$ cat config.mk
export PLATFORM = asap7
export DESIGN_NAME = uart_top
export DESIGN_NICKNAME = d
export VERILOG_FILES = /design/src/rtl/uart_top.sv
export SDC_FILE = /design/constraint.sdc
export NUM_CORES = 1
export LEC_CHECK = 0
export ABC_CLOCK_PERIOD_IN_PS = 744
export BUFFER_PORTS_ARGS = -buffer_cell BUFx2_ASAP7_75t_R
export CORE_MARGIN = 2
export CORE_UTILIZATION = 30
export CORNER = BC
export CTS_CLUSTER_DIAMETER = 40
export DETAILED_ROUTE_END_ITERATION = 12
export PLACE_DENSITY = 0.43
export SLEW_MARGIN = 20
export SYNTH_ARGS = -nofsm -noshare
export SYNTH_HDL_FRONTEND = slang
export SYNTH_SLANG_ARGS = --single-unit
$ cat constraint.sdc
# times in ps, capacitances in fF
create_clock -name iClk -period 744 [get_ports iClk]
set_input_delay 37.2 -clock iClk [delete_from_list [all_inputs] [get_ports iClk]]
set_output_delay 37.2 -clock iClk [all_outputs]
set_load 0.5 [all_outputs]
$ cat src/rtl/uart_top.sv
// UART command accumulator: receives 8N1 bytes, runs ADD/CLR/MAC/RET on a 32-bit ACC.
// Ports: iClk, iRst (sync, active-high), iRx (serial in), oTx (serial out).
module uart_top #(
  parameter int CLK_FREQ  = 100_000_000,
  parameter int BAUD_RATE = 115200
) (
  input  logic iClk,
  input  logic iRst,
  input  logic iRx,
  output logic oTx
);

  localparam int CPB_RAW = CLK_FREQ / BAUD_RATE;
  localparam int CPB     = (CPB_RAW < 2) ? 2 : CPB_RAW;
  localparam int CW      = $clog2(CPB + 1);
  localparam logic [CW-1:0] LP_LAST = CW'(CPB - 1);
  localparam logic [CW-1:0] LP_MID  = CW'((CPB - 1) / 2);

  localparam logic [1:0] RX_IDLE  = 2'd0;
  localparam logic [1:0] RX_START = 2'd1;
  localparam logic [1:0] RX_DATA  = 2'd2;
  localparam logic [1:0] RX_STOP  = 2'd3;

  localparam logic [2:0] S_IDLE   = 3'd0;
  localparam logic [2:0] S_GET_OP = 3'd1;
  localparam logic [2:0] S_GET_A  = 3'd2;
  localparam logic [2:0] S_GET_B  = 3'd3;
  localparam logic [2:0] S_EXEC   = 3'd4;
  localparam logic [2:0] S_SEND   = 3'd5;

  localparam logic [7:0] OP_ADD = 8'h00;
  localparam logic [7:0] OP_CLR = 8'h01;
  localparam logic [7:0] OP_MAC = 8'h02;
  localparam logic [7:0] OP_RET = 8'h03;

  // Receiver
  logic          r_rx_s1, r_rx_s2, r_rx_prev;
  logic [1:0]    r_rx_state;
  logic [CW-1:0] r_rx_cnt;
  logic [2:0]    r_rx_bit;
  logic [7:0]    r_rx_shift;
  logic          r_rx_valid;

  always_ff @(posedge iClk) begin
    if (iRst) begin
      r_rx_s1    <= 1'b1;
      r_rx_s2    <= 1'b1;
      r_rx_prev  <= 1'b1;
      r_rx_state <= RX_IDLE;
      r_rx_cnt   <= '0;
      r_rx_bit   <= '0;
      r_rx_shift <= '0;
      r_rx_valid <= 1'b0;
    end else begin
      r_rx_s1    <= iRx;
      r_rx_s2    <= r_rx_s1;
      r_rx_prev  <= r_rx_s2;
      r_rx_valid <= 1'b0;
      case (r_rx_state)
        RX_IDLE: begin
          r_rx_cnt <= '0;
          if (r_rx_prev && !r_rx_s2) r_rx_state <= RX_START;
        end
        RX_START: begin
          if (r_rx_cnt == LP_MID) begin
            r_rx_cnt   <= '0;
            r_rx_bit   <= '0;
            // A line already back high at mid-start is a glitch
            r_rx_state <= r_rx_s2 ? RX_IDLE : RX_DATA;
          end else begin
            r_rx_cnt <= r_rx_cnt + 1'b1;
          end
        end
        RX_DATA: begin
          if (r_rx_cnt == LP_LAST) begin
            r_rx_cnt   <= '0;
            r_rx_shift <= {r_rx_s2, r_rx_shift[7:1]};
            r_rx_bit   <= r_rx_bit + 1'b1;
            if (r_rx_bit == 3'd7) r_rx_state <= RX_STOP;
          end else begin
            r_rx_cnt <= r_rx_cnt + 1'b1;
          end
        end
        default: begin
          if (r_rx_cnt == LP_LAST) begin
            r_rx_cnt   <= '0;
            r_rx_state <= RX_IDLE;
            r_rx_valid <= r_rx_s2;
          end else begin
            r_rx_cnt <= r_rx_cnt + 1'b1;
          end
        end
      endcase
    end
  end

  // Transmitter
  logic          r_tx;
  logic          r_tx_busy;
  logic          r_tx_done;
  logic [CW-1:0] r_tx_cnt;
  logic [3:0]    r_tx_bit;
  logic [8:0]    r_tx_shift;
  logic          r_tx_start;
  logic [7:0]    w_tx_byte;

  always_ff @(posedge iClk) begin
    if (iRst) begin
      r_tx       <= 1'b1;
      r_tx_busy  <= 1'b0;
      r_tx_done  <= 1'b0;
      r_tx_cnt   <= '0;
      r_tx_bit   <= '0;
      r_tx_shift <= '1;
    end else begin
      r_tx_done <= 1'b0;
      if (!r_tx_busy) begin
        if (r_tx_start) begin
          r_tx_busy  <= 1'b1;
          r_tx       <= 1'b0;
          r_tx_cnt   <= '0;
          r_tx_bit   <= '0;
          r_tx_shift <= {1'b1, w_tx_byte};
        end
      end else if (r_tx_cnt == LP_LAST) begin
        r_tx_cnt <= '0;
        if (r_tx_bit == 4'd9) begin
          r_tx_busy <= 1'b0;
          r_tx_done <= 1'b1;
        end else begin
          // Shift register ends in the stop bit, back-filled with idle ones
          r_tx       <= r_tx_shift[0];
          r_tx_shift <= {1'b1, r_tx_shift[8:1]};
          r_tx_bit   <= r_tx_bit + 1'b1;
        end
      end else begin
        r_tx_cnt <= r_tx_cnt + 1'b1;
      end
    end
  end

  assign oTx = r_tx;

  // Command FSM
  logic [2:0]  r_state;
  logic [7:0]  r_op;
  logic [31:0] r_acc, r_a, r_b;
  logic [1:0]  r_byte_cnt;
  logic [1:0]  w_last;
  logic [31:0] w_prod;

  assign w_last    = (r_op == OP_MAC) ? 2'd1 : 2'd3;
  assign w_prod    = {16'b0, r_a[15:0]} * {16'b0, r_b[15:0]};
  assign w_tx_byte = r_acc[{~r_byte_cnt, 3'b000} +: 8];

  always_ff @(posedge iClk) begin
    if (iRst) begin
      r_state    <= S_IDLE;
      r_op       <= '0;
      r_acc      <= '0;
      r_a        <= '0;
      r_b        <= '0;
      r_byte_cnt <= '0;
      r_tx_start <= 1'b0;
    end else begin
      r_tx_start <= 1'b0;
      case (r_state)
        S_IDLE: begin
          if (r_rx_valid) begin
            r_op    <= r_rx_shift;
            r_state <= S_GET_OP;
          end
        end
        S_GET_OP: begin
          r_a        <= '0;
          r_b        <= '0;
          r_byte_cnt <= '0;
          case (r_op)
            OP_ADD, OP_MAC: r_state <= S_GET_A;
            OP_CLR:         r_state <= S_EXEC;
            OP_RET: begin
              r_tx_start <= 1'b1;
              r_state    <= S_SEND;
            end
            default:        r_state <= S_IDLE;
          endcase
        end
        S_GET_A: begin
          if (r_rx_valid) begin
            r_a        <= {r_a[23:0], r_rx_shift};
            r_byte_cnt <= r_byte_cnt + 1'b1;
            if (r_byte_cnt == w_last) begin
              r_byte_cnt <= '0;
              r_state    <= S_GET_B;
            end
          end
        end
        S_GET_B: begin
          if (r_rx_valid) begin
            r_b        <= {r_b[23:0], r_rx_shift};
            r_byte_cnt <= r_byte_cnt + 1'b1;
            if (r_byte_cnt == w_last) begin
              r_byte_cnt <= '0;
              r_state    <= S_EXEC;
            end
          end
        end
        S_EXEC: begin
          case (r_op)
            OP_ADD:  r_acc <= r_a + r_b;
            OP_MAC:  r_acc <= r_acc + w_prod;
            default: r_acc <= '0;
          endcase
          r_state <= S_IDLE;
        end
        default: begin
          if (r_tx_done) begin
            if (r_byte_cnt == 2'd3) begin
              r_byte_cnt <= '0;
              r_state    <= S_IDLE;
            end else begin
              r_byte_cnt <= r_byte_cnt + 1'b1;
              r_tx_start <= 1'b1;
            end
          end
        end
      endcase
    end
  end

endmodule

Yosys cells after proc, flatten, opt, wreduce, memory -nomap -nowiden
Index checks and enable logic that the tools add are counted.

cells by class
  bitwise gates (word level) = 5
  shifts and indexed selects = 1
  div/mod/pow operators = 0
  equality and inequality tests = 28
  reductions and logical operators = 28
  $mul = 1
  muxes and demuxes = 57
  add/sub/neg operators = 7
  order comparisons = 0

operators with widths
  operator                 number
  $pmux W32 S2             3
  $add A32 B32 Y32         2
  $mux W32                 2
  $mux W10                 5
  $mux W9                  4
  $mul A16 B16 Y32         1
  $shiftx A32 B6 Y8        1
  $mux W3                  9
  $mux W2                  11
  $add A10 B1 Y10 const B  2
  $eq A10 B10 Y1 const B   2
  $ne A2 B2 Y1 const B     10
  $pmux W10 S2             1
  $eq A8 B2 Y1 const B     2
  $mux W4                  4
  $pmux W3 S5              1
  $mux W1                  12
  $pmux W2 S3              2
  $reduce_bool A6 Y1       2
  $eq A10 B9 Y1 const B    1
  $pmux W3 S3              1
  $reduce_and A3 Y1        3
  $eq A8 B1 Y1 const B     1
  $logic_not A8 Y1         1
  other kinds (28)         44

word-level totals
  logic and storage cells = 148
  bits in latches = 0
  memory bits (read-only) = 0
  bits of input ports = 3
  memories kept = 0
  output and inout port bits = 1
  register bits = 163
  memory bits (writable) = 0

Logic depth before layout (Yosys ltp)
Gate-level depths: netlist of the first run.

  depth after elaboration = 6
  depth in mapped cells = 25
  gate-level depth less buffers = 23

Worst setup path before layout of the first run
No wires, ideal clock.

  path type = register to register
  start = reg r_b[5]
  end = reg r_acc[18]
  data required time = 733.9 ps
  period minus slack after synthesis = 668.5 ps
  slack = 75.5 ps
  setup time = 10.1 ps
  stages on the path, launching flop included = 23
  path buffers = 3
  arrival time = 658.4 ps
  path through = DFFHQNx1 > BUFx3 > BUFx2 > BUFx2 > OR2x2 > FAx1 > FAx1 > XOR2x2 > XOR2x2 > FAx1 > INVx1 > FAx1 > XNOR2x2 > INVx1 > OA211x2 > OR4x1 > AOI21x1 > OA211x2 > AO21x2 > AO21x1 > XNOR2x2 > AO221x1 > OA211x2

between the ends
  longest elaborated chain between the ends = 3
  elaborated cells on any way between the ends = 4
  those cells by class = add/sub: 2; mul: 1; mux: 1

RTL lines
  what                      RTL line  source
  start: declaration        147       logic [31:0] r_acc, r_a, r_b;
  start signal: assignment  200       r_b <= {r_b[23:0], r_rx_shift};
  $mul A16 B16 Y32          153       assign w_prod = {16'b0, r_a[15:0]} * {16'b0, r_b[15:0]};
  $add A32 B32 Y32          211       OP_MAC: r_acc <= r_acc + w_prod;
  $pmux W32 S2 *            209       case (r_op)
  end signal: assignment    210       OP_ADD: r_acc <= r_a + r_b;
  end signal: assignment    211
  end: declaration          147

Every way passes the cells marked *; elsewhere a longest branch is shown, timed or not.
A chain may end at the register's enable or synchronous reset.

Worst setup path in the final report of the first run
  start = reg r_b[1]
  end = reg r_acc[23]

The elaborated chain is that of the path after synthesis.

==> results_dict.tcl, run 1 <==
set metrics [dict create \
    dp_hpwl_um 5320 \
    wl_per_cell_um 2.72 \
    clkSlewWorstSetupHoldPaths_ps 14 \
    coreArea_um2 876 \
    viasPerCell 7.37 \
    synth_flop_cell "DFFHQNx1" \
    finalNonFillerCells 2484 \
    grt_pass1_vias 17100 \
    drt_iter0_drc 456 \
    track_usage_pct 7.17 \
    initial_core_util_pct 30.5 \
    first_pass_iters 4 \
    die_area_um2 1140 \
    timing.final.crit_share_pct 95.7 \
    powerDensity_nw_per_um2 4690 \
    setup_viol_count_final 0 \
    reg2reg_from "r_b[1]$_SDFFE_PP0P_" \
    reg2reg_to "r_acc[23]$_SDFFE_PP0P_" \
    grt-ovfl-total 0 \
    crit_path_start_kind "flop" \
    yosysTopAreaCellShare_pct 17.7 \
    die_y_um 33.8 \
    htreeDepth 4 \
    critical_path_class "flop to flop" \
    area_growth_pct 5.16 \
    synth_cells 2261 \
    rows 109 \
    crit_required_ps 797 \
    status "completed" \
    synthArstFlopShare_pct 0 \
    rsz0062_at_grt "false" \
    swShare_pct 38.2 \
    hold_start "iRx" \
    ir_worst_vdd_mv 2.79 \
    yosys.area.top_type "DFFHQNx1" \
    clockBufferDepth 2 \
    layout_common_cells "381 x INVx1, 250 x NOR2x1, 214 x FAx1" \
    power_frac_clock_pct 35.2 \
    cts.sinks 162 \
    ys_seq_elements 162 \
    cts_buffers 17 \
    vias 18300 \
    dpl.cell_count 2449 \
    holdBufCountCts 2 \
    postCtsSetupBuffers 0 \
    synth_fp_nets 2478 \
    hold_class "input port to flop" \
    pwr-share-comb_pct 32.6 \
    slew_viol_final 0 \
    grt_max_degree 46 \
    antenna_cells 0 \
    hold_end "r_rx_s1$_SDFF_PP1_" \
    setup_tns_ps 0 \
    port_buffers 3 \
    reg2reg_slack_ps 32 \
    yosysSeqAreaShare_pct 17.7 \
    max_cap_viol_count 0 \
    end_kind "flop" \
    fin_skew_ps 21.3 \
    leakagePower_nw 202 \
    synthTopCellsByArea "DFFHQNx1 18%, FAx1 16%, NOR2x1 8.2%, XNOR2x2 7.1%, INVx1 6.3%" \
    tightest_slew_ps 211 \
    synth_cell_types 39 \
    die_w_um 33.8 \
    fin_nets 2415 \
    crit_slowest_cell "FAx1" \
    insertion_delay_ps 79 \
    yosys_warnings 1 \
    layout-drive-gt1-share_pct 34.4 \
    avgSynthCellArea_um2 0.118 \
    use_m2_pct 18.1 \
    relSlewSlack_pct 34.2 \
    max_stage_delay_ps 118 \
    crit_path_frequent_cell "FAx1" \
    reg2reg_depth 17 \
    clockRootBuffer "BUFx8" \
    io_pins 4 \
    min_path_cells 5 \
    power_frac_seq_pct 32.2 \
    grt_pass1_wl_um 10200 \
    routed_wl_um 6760 \
    drc 0 \
    drtAntennaViolNets 0 \
    cp_top_family "adder cells" \
    total_power_w 0.00132 \
    min_period_ps 712 \
    netlist_area_um2 267 \
    hold_viol 0 \
    path_buf_inv 1 \
    final_common_cell "INVx1" \
    place.gp.congestion 0.583 \
    cp_max_fo 13 \
    arrival_ps 765 \
    grt-busiest-layer "M2" \
    p_sw_w 0.000503 \
    cts_tree "done" \
    p_int_w 0.000812 \
    m3_usage_pct 14.2 \
    grt.m4_usage_pct 1.41 \
    fmax_mhz 1410 \
    path_cells "OR2x2 -> FAx1 -> FAx1 -> OR2x2 -> FAx1 -> XOR2x2 -> FAx1 -> INVx1 -> OA221x2 -> OA31x2 -> AO221x1 -> AO21x2 -> AOI21x1 -> OA21x2 -> XNOR2x1 -> AO221x1 -> OA211x2" \
    cts_resized 0 \
]
-- worst register-to-register path: stages (launching register included) --
cell      delay [ps]
DFFHQNx1          77
OR2x2             36
FAx1              47
FAx1              67
OR2x2             30
FAx1              44
XOR2x2            33
FAx1             118
INVx1             28
OA221x2           28
OA31x2            21
AO221x1           32
AO21x2            28
AOI21x1           18
OA21x2            30
XNOR2x1           19
AO221x1           21
OA211x2           20
-- Yosys cell counts, types with 86 or more instances --
library cell,count
DFFHQNx1,162
OA21x2,88
OR2x2,125
NAND2x1,98
AND2x2,97
OA211x2,86
INVx1,382
BUFx2,137
FAx1,214
NOR2x1,250
XNOR2x2,118
-- through the flow --
step	util, %	hold WS (ps)	cell area (um2)	setup WS [ps]
finish	32.0	11.8	280	32.3
global route	32.0	7.91	280	6.49
CTS	32.0	6.47	280	37.7
detailed placement	30.8	32.3	269	33.5
global placement	30.8	32.3	269	39.7
floorplan	-	30.4	267	75.5
-- worst max-delay path by stage --
| stage | to | depth (start not counted) | startpoint | slack, ps |
|---|---|---|---|---|
| after floorplan | r_acc[18]$_SDFFE_PP0P_ | 22 | r_b[5]$_SDFFE_PP0P_ | 75 |
| after global placement | r_acc[23]$_SDFFE_PP0P_ | 17 | r_b[1]$_SDFFE_PP0P_ | 40 |
| after detailed placement | r_acc[18]$_SDFFE_PP0P_ | 17 | r_b[1]$_SDFFE_PP0P_ | 34 |
| after CTS | r_acc[23]$_SDFFE_PP0P_ | 17 | r_b[1]$_SDFFE_PP0P_ | 38 |
| after global routing | r_acc[23]$_SDFFE_PP0P_ | 17 | r_b[1]$_SDFFE_PP0P_ | 6 |
| final | r_acc[23]$_SDFFE_PP0P_ | 17 | r_b[1]$_SDFFE_PP0P_ | 32 |
-- per-layer routing --
metal	wire length (um)	share of wire (%)
M6	0	0
M4	374	5.5
M5	81	1.2
M7	0	0
M2	3040	45
M3	3270	48
-- cells by family after synthesis --
| group | Yosys count | synth area share, % |
|---|---|---|
| AO/OA/AOI/OAI | 369 | 16.3 |
| XOR/XNOR | 204 | 12.3 |
| adder cells (fa/ha/maj) | 271 | 19.2 |
| buffers and inverters | 524 | 10.2 |
| flip-flops | 162 | 17.7 |
| AND/OR/NAND/NOR | 731 | 24.3 |
-- registers in the layout (all words and copies together) (netlist names), 2 cells and up --
| register | flops |
|---|---|
| r_tx_shift | 8 |
| r_op | 8 |
| r_b | 32 |
| r_acc | 32 |
| r_tx_bit | 4 |
| r_rx_shift | 8 |
| r_state | 3 |
| r_a | 32 |
| r_rx_state | 2 |
| r_tx_cnt | 10 |
| r_byte_cnt | 2 |
| r_rx_bit | 3 |
| r_rx_cnt | 10 |
-- power by group through the flow --
stage	Combinational, W	Clock (W)	Sequential, W
after global routing	0.000451	0.000482	0.000426
after detailed placement	0.000431	0	0.000435
after floorplan	0.000400	0	0.000420
final	0.000429	0.000463	0.000423
after global placement	0.000430	0	0.000435
after CTS	0.000432	0.000472	0.000424
-- area by class of cell --
class | count | area, um2
fill | 4255 | 595
timing repair buffer | 60 | 5.51
inverter | 382 | 16.7
multi-input combinational | 1575 | 192
clock inverter | 15 | 5.44
tap | 273 | 7.96
sequential | 162 | 47.2
clock buffer | 17 | 5.31
Power figures use the tool's default switching activity.
==> inputs of run 2 (changes only) <==
- REMOVE_ABC_BUFFERS: unset -> 1
==> run 2 against run 1 <==
First-iteration DRC count rose by 2.0%. Global-route usage rose by 0.21 points. Combinational power rose by 1%. Die area did not move. Total power fell by 2.1%. Register-to-register slack improved by 6 ps. Critical endpoint is now r_acc[18]$_SDFFE_PP0P_. Clock power fell by 8.4%. Final area fell by 0.93%.
==> results_dict.tcl, run 2 (synthesis results as in run 1) <==
set metrics [dict create \
    grt_max_degree 64 \
    layout_common_cells "381 x INVx1, 250 x NOR2x1, 214 x FAx1" \
    grt_pass1_wl_um 10400 \
    viasPerCell 7.45 \
    layout-drive-gt1-share_pct 34.3 \
    postCtsSetupBuffers 0 \
    htreeDepth 4 \
    final_common_cell "INVx1" \
    placed_area_um2 269 \
    grt_pass1_vias 17100 \
    postLayoutCellArea_um2 278 \
    drt_iter0_drc 465 \
    antenna_cells 0 \
    dp_hpwl_um 5500 \
    fin_nets 2411 \
    arrival_ps 764 \
    p_sw_w 0.000462 \
    io_pins 4 \
    hold_class "input port to flop" \
    first_pass_iters 5 \
    max_cap_viol_count 0 \
    track_usage_pct 7.38 \
    slew_viol_final 0 \
    m3_usage_pct 15.4 \
    crit_path_start_kind "flop" \
    end_kind "flop" \
    use_m2_pct 17.4 \
    pwr-share-comb_pct 33.7 \
    max_stage_delay_ps 114 \
    tightest_slew_ps 238 \
    routed_wl_um 6980 \
    total_power_w 0.00129 \
    cts.sinks 162 \
    clockRootBuffer "BUFx8" \
    hold_viol 0 \
    crit_path_frequent_cell "FAx1" \
    crit_slowest_cell "FAx1" \
    clkSlewWorstSetupHoldPaths_ps 12 \
    grt-ovfl-total 0 \
    port_buffers 3 \
    leakagePower_nw 200 \
    crit_required_ps 802 \
    die_area_um2 1140 \
    min_period_ps 706 \
    drc 0 \
    min_path_cells 4 \
    final_util_pct 31.7 \
    fmax_mhz 1420 \
    die_y_um 33.8 \
    reg2reg_from "r_b[3]$_SDFFE_PP0P_" \
    cts_tree "done" \
    power_frac_clock_pct 32.9 \
    setup_viol_count_final 0 \
    setup_tns_ps 0 \
    cp_max_fo 11 \
    fin_skew_ps 8.94 \
    coreArea_um2 876 \
    dp_slack_ps 43.9 \
    critical_path_class "flop to flop" \
    timing.final.crit_share_pct 94.9 \
    rows 109 \
    grt.m4_usage_pct 1.69 \
    reg_top3 "r_a x32, r_acc x32, r_b x32" \
    area_growth_pct 4.18 \
    grt-busiest-layer "M2" \
    cts_resized 0 \
    swShare_pct 35.9 \
    reg2reg_depth 17 \
    drtAntennaViolNets 0 \
    hold_start "iRx" \
    reg2reg_slack_ps 38 \
    hold_end "r_rx_s1$_SDFF_PP1_" \
    die_w_um 33.8 \
    powerDensity_nw_per_um2 4630 \
    p_int_w 0.000825 \
    cts_buffers 17 \
    power_frac_seq_pct 33.4 \
    wl_per_cell_um 2.81 \
    reg2reg_to "r_acc[18]$_SDFFE_PP0P_" \
    fin_ws_ps 38.1 \
    initial_core_util_pct 30.5 \
    status "completed" \
    holdBufCountCts 5 \
    insertion_delay_ps 68 \
    ir_worst_vdd_mv 3.20 \
    relSlewSlack_pct 25.8 \
    place.gp.congestion 0.591 \
    rsz0062_at_grt "false" \
    path_cells "OR2x2 -> FAx1 -> FAx1 -> OR2x2 -> FAx1 -> XOR2x2 -> FAx1 -> NOR2x1 -> OA211x2 -> OR4x1 -> AOI21x1 -> OA211x2 -> AO21x2 -> AO21x1 -> XNOR2x2 -> AO221x1 -> OA211x2" \
    clockBufferDepth 2 \
    vias 18500 \
]
==> run 2: power groups by stage <==
stage | clock network (W) | registers, W | logic (W)
2_1_floorplan | 0 | 0.000428 | 0.000370
3_3_place_gp | 0 | 0.000441 | 0.000431
3_5_place_dp | 0 | 0.000441 | 0.000432
4_1_cts | 0.000431 | 0.000430 | 0.000433
5_1_grt | 0.000443 | 0.000433 | 0.000453
6_report | 0.000424 | 0.000429 | 0.000434
==> run 2: final cells by class <==
type | count | area (um2)
Clock buffer | 21 | 6.08
Clock inverter | 11 | 2.27
Fill cell | 4208 | 598
Inverter | 382 | 16.7
Multi-Input combinational cell | 1575 | 192
Sequential cell | 162 | 47.2
Tap cell | 273 | 7.96
Timing Repair Buffer | 56 | 5.31
==> run 2: through the flow <==
step	instances	hold WS, ps
floorplan	2119	30.4
global placement	2443	32.8
detailed placement	2443	32.0
CTS	2480	3.48
global route	2480	4.32
finish	2480	9.44
==> run 2: metal layers <==
metal	wire [um]	part of all wire, %
M2	2930	42
M6	0	0
M4	384	5.5
M7	0	0
M5	88	1.3
M3	3580	51
==> run 2: how the worst max path moves through the flow <==
stage                              from                      to  slack [ps]  depth (start not counted)
global placement    r_a[6]$_SDFFE_PP0P_  r_acc[18]$_SDFFE_PP0P_          55                         20
detailed placement  r_b[3]$_SDFFE_PP0P_  r_acc[18]$_SDFFE_PP0P_          44                         17
floorplan           r_b[5]$_SDFFE_PP0P_  r_acc[18]$_SDFFE_PP0P_          65                         20
CTS                 r_a[6]$_SDFFE_PP0P_  r_acc[18]$_SDFFE_PP0P_          43                         20
finish              r_b[3]$_SDFFE_PP0P_  r_acc[18]$_SDFFE_PP0P_          38                         17
global route        r_a[6]$_SDFFE_PP0P_  r_acc[18]$_SDFFE_PP0P_          17                         20
==> run 2: critical path: cells and delay by family, from the launching register on <==
kind	cells	cell delay, ps
fa+ha+maj	4	279
compound gates	7	161
simple gates	4	124
flops	1	70
xor+xnor	2	58
==> inputs of run 3 (changes only) <==
- PLACE_DENSITY: 0.43 -> 0.44
==> run 3 against run 2 <==
Maximum frequency up 1.9%. Total power down 0.78%. Combinational power about the same. Final cell count down 0.12%. Hold slack worse by 4.5 ps. Die area unchanged. Largest cell class unchanged. Flip-flop and latch count unchanged. Register-to-register slack better by 13 ps. Clock-buffer cell count up 1. Critical path depth unchanged. Via count down 1.2%.
==> results_dict.tcl, run 3 (synthesis results as in run 1) <==
set metrics [dict create \
    dp_slack_ps 50.5 \
    fmax_mhz 1440 \
    status "completed" \
    die_area_um2 1140 \
    grt_pass1_vias 17100 \
    drt_iter0_drc 391 \
    cts_tree "done" \
    viasPerCell 7.37 \
    grt_pass1_wl_um 10300 \
    clockBufferDepth 2 \
    path_cells "OR2x2 -> FAx1 -> FAx1 -> OR2x2 -> FAx1 -> XOR2x2 -> FAx1 -> INVx1 -> OA221x2 -> OA31x2 -> AO221x1 -> AO21x2 -> AOI21x1 -> OA21x2 -> XNOR2x1 -> AO221x1 -> OA211x2" \
    cp_max_fo 11 \
    crit_slowest_cell "FAx1" \
    insertion_delay_ps 79 \
    die_y_um 33.8 \
    fillers 4248 \
    critical_path_class "flop to flop" \
    area_growth_pct 3.66 \
    cts_buffers 17 \
    min_period_ps 693 \
    drc 0 \
    routed_wl_um 6880 \
    initial_core_util_pct 30.5 \
    grt-ovfl-total 0 \
    track_usage_pct 7.27 \
    setup_viol_count_final 0 \
    leakagePower_nw 199 \
    total_power_w 0.00128 \
    powerDensity_nw_per_um2 4620 \
    rsz0062_at_grt "false" \
    crit_path_start_kind "flop" \
    wl_per_cell_um 2.78 \
    fin_ws_ps 51.2 \
    slew_viol_final 0 \
    crit_path_frequent_cell "FAx1" \
    clkSlewWorstSetupHoldPaths_ps 13 \
    relSlewSlack_pct 29.3 \
    final_common_cell "INVx1" \
    postCtsSetupBuffers 0 \
    reg_top3 "r_a x32, r_acc x32, r_b x32" \
    layout-drive-gt1-share_pct 34.2 \
    path_buf_inv 1 \
    dp_hpwl_um 5420 \
    max_stage_delay_ps 116 \
    cts.sinks 162 \
    timing.final.crit_share_pct 93.1 \
    fin_skew_ps 25.0 \
    fin_nets 2409 \
    setup_tns_ps 0 \
    clockRootBuffer "BUFx8" \
    die_w_um 33.8 \
    port_buffers 3 \
    first_pass_iters 4 \
    io_pins 4 \
    hold_class "input port to flop" \
    vias 18300 \
    drtAntennaViolNets 0 \
    coreArea_um2 876 \
    hold_viol 0 \
    ir_worst_vdd_mv 2.70 \
    rows 109 \
    end_kind "flop" \
    cp_top_family "adder cells" \
    arrival_ps 740 \
    place.gp.congestion 0.581 \
    htreeDepth 4 \
    tightest_slew_ps 226 \
    layout_common_cells "381 x INVx1, 250 x NOR2x1, 214 x FAx1" \
    antenna_cells 0 \
    crit_required_ps 791 \
    max_cap_viol_count 0 \
    grt_max_degree 61 \
]
-- run 3: routing by layer --
metal	track usage (%)	routed length, um
M2	17.2	2880
M3	15.2	3530
M4	1.33	368
M5	1.27	98
M6	0	0
M7	0	0
-- run 3: where the power goes --
part	switching [W]	leakage, nW	internal [W]
combinational	0.000240	166	0.000195
sequential	0.0000478	26.3	0.000381
clock	0.000160	6.91	0.000253
total	0.000447	199	0.000830
-- run 3: path summary, 6_finish.rpt --
check	from	endpoint	slack, ps	depth (start not counted)
hold / removal	iRst	r_a[31]$_SDFFE_PP0P_	5	5
hold reg to reg	r_rx_s1$_SDFF_PP1_	r_rx_s2$_SDFF_PP1_	25	1
setup reg to reg	r_b[3]$_SDFFE_PP0P_	r_acc[23]$_SDFFE_PP0P_	51	17
setup / recovery	r_b[3]$_SDFFE_PP0P_	r_acc[23]$_SDFFE_PP0P_	51	17
-- run 3: tightest hold or removal path, delay by kind of cell --
| family | cells | cell delay [ps] |
|---|---|---|
| buffers and inverters | 4 | 51 |
| AND/OR/NAND/NOR | 1 | 7 |
-- run 3: area by class of cell --
cell class | count | area (um2) | share of cell area, %
Multi-Input combinational cell | 1575 | 192 | 69.5
Sequential cell | 162 | 47.2 | 17.1
Inverter | 382 | 16.7 | 6.05
Tap cell | 273 | 7.96 | 2.88
Clock buffer | 22 | 6.28 | 2.27
Timing Repair Buffer | 54 | 4.94 | 1.79
Clock inverter | 9 | 1.04 | 0.375
-- run 3: timing repair --
action                    CTS  global route
hold buffers                5             1
hold endpoints to repair    2             1
resized for setup           0             0
-- run 3: per-stage QoR --
stage	hold slack (ps)	cell area, um2	instances	util [%]
floorplan	30.4	256	2119	-
global placement	31.2	269	2440	30.7
detailed placement	31.7	269	2440	30.7
CTS	2.31	276	2476	31.6
global route	4.04	276	2477	31.6
finish	4.91	276	2477	31.6
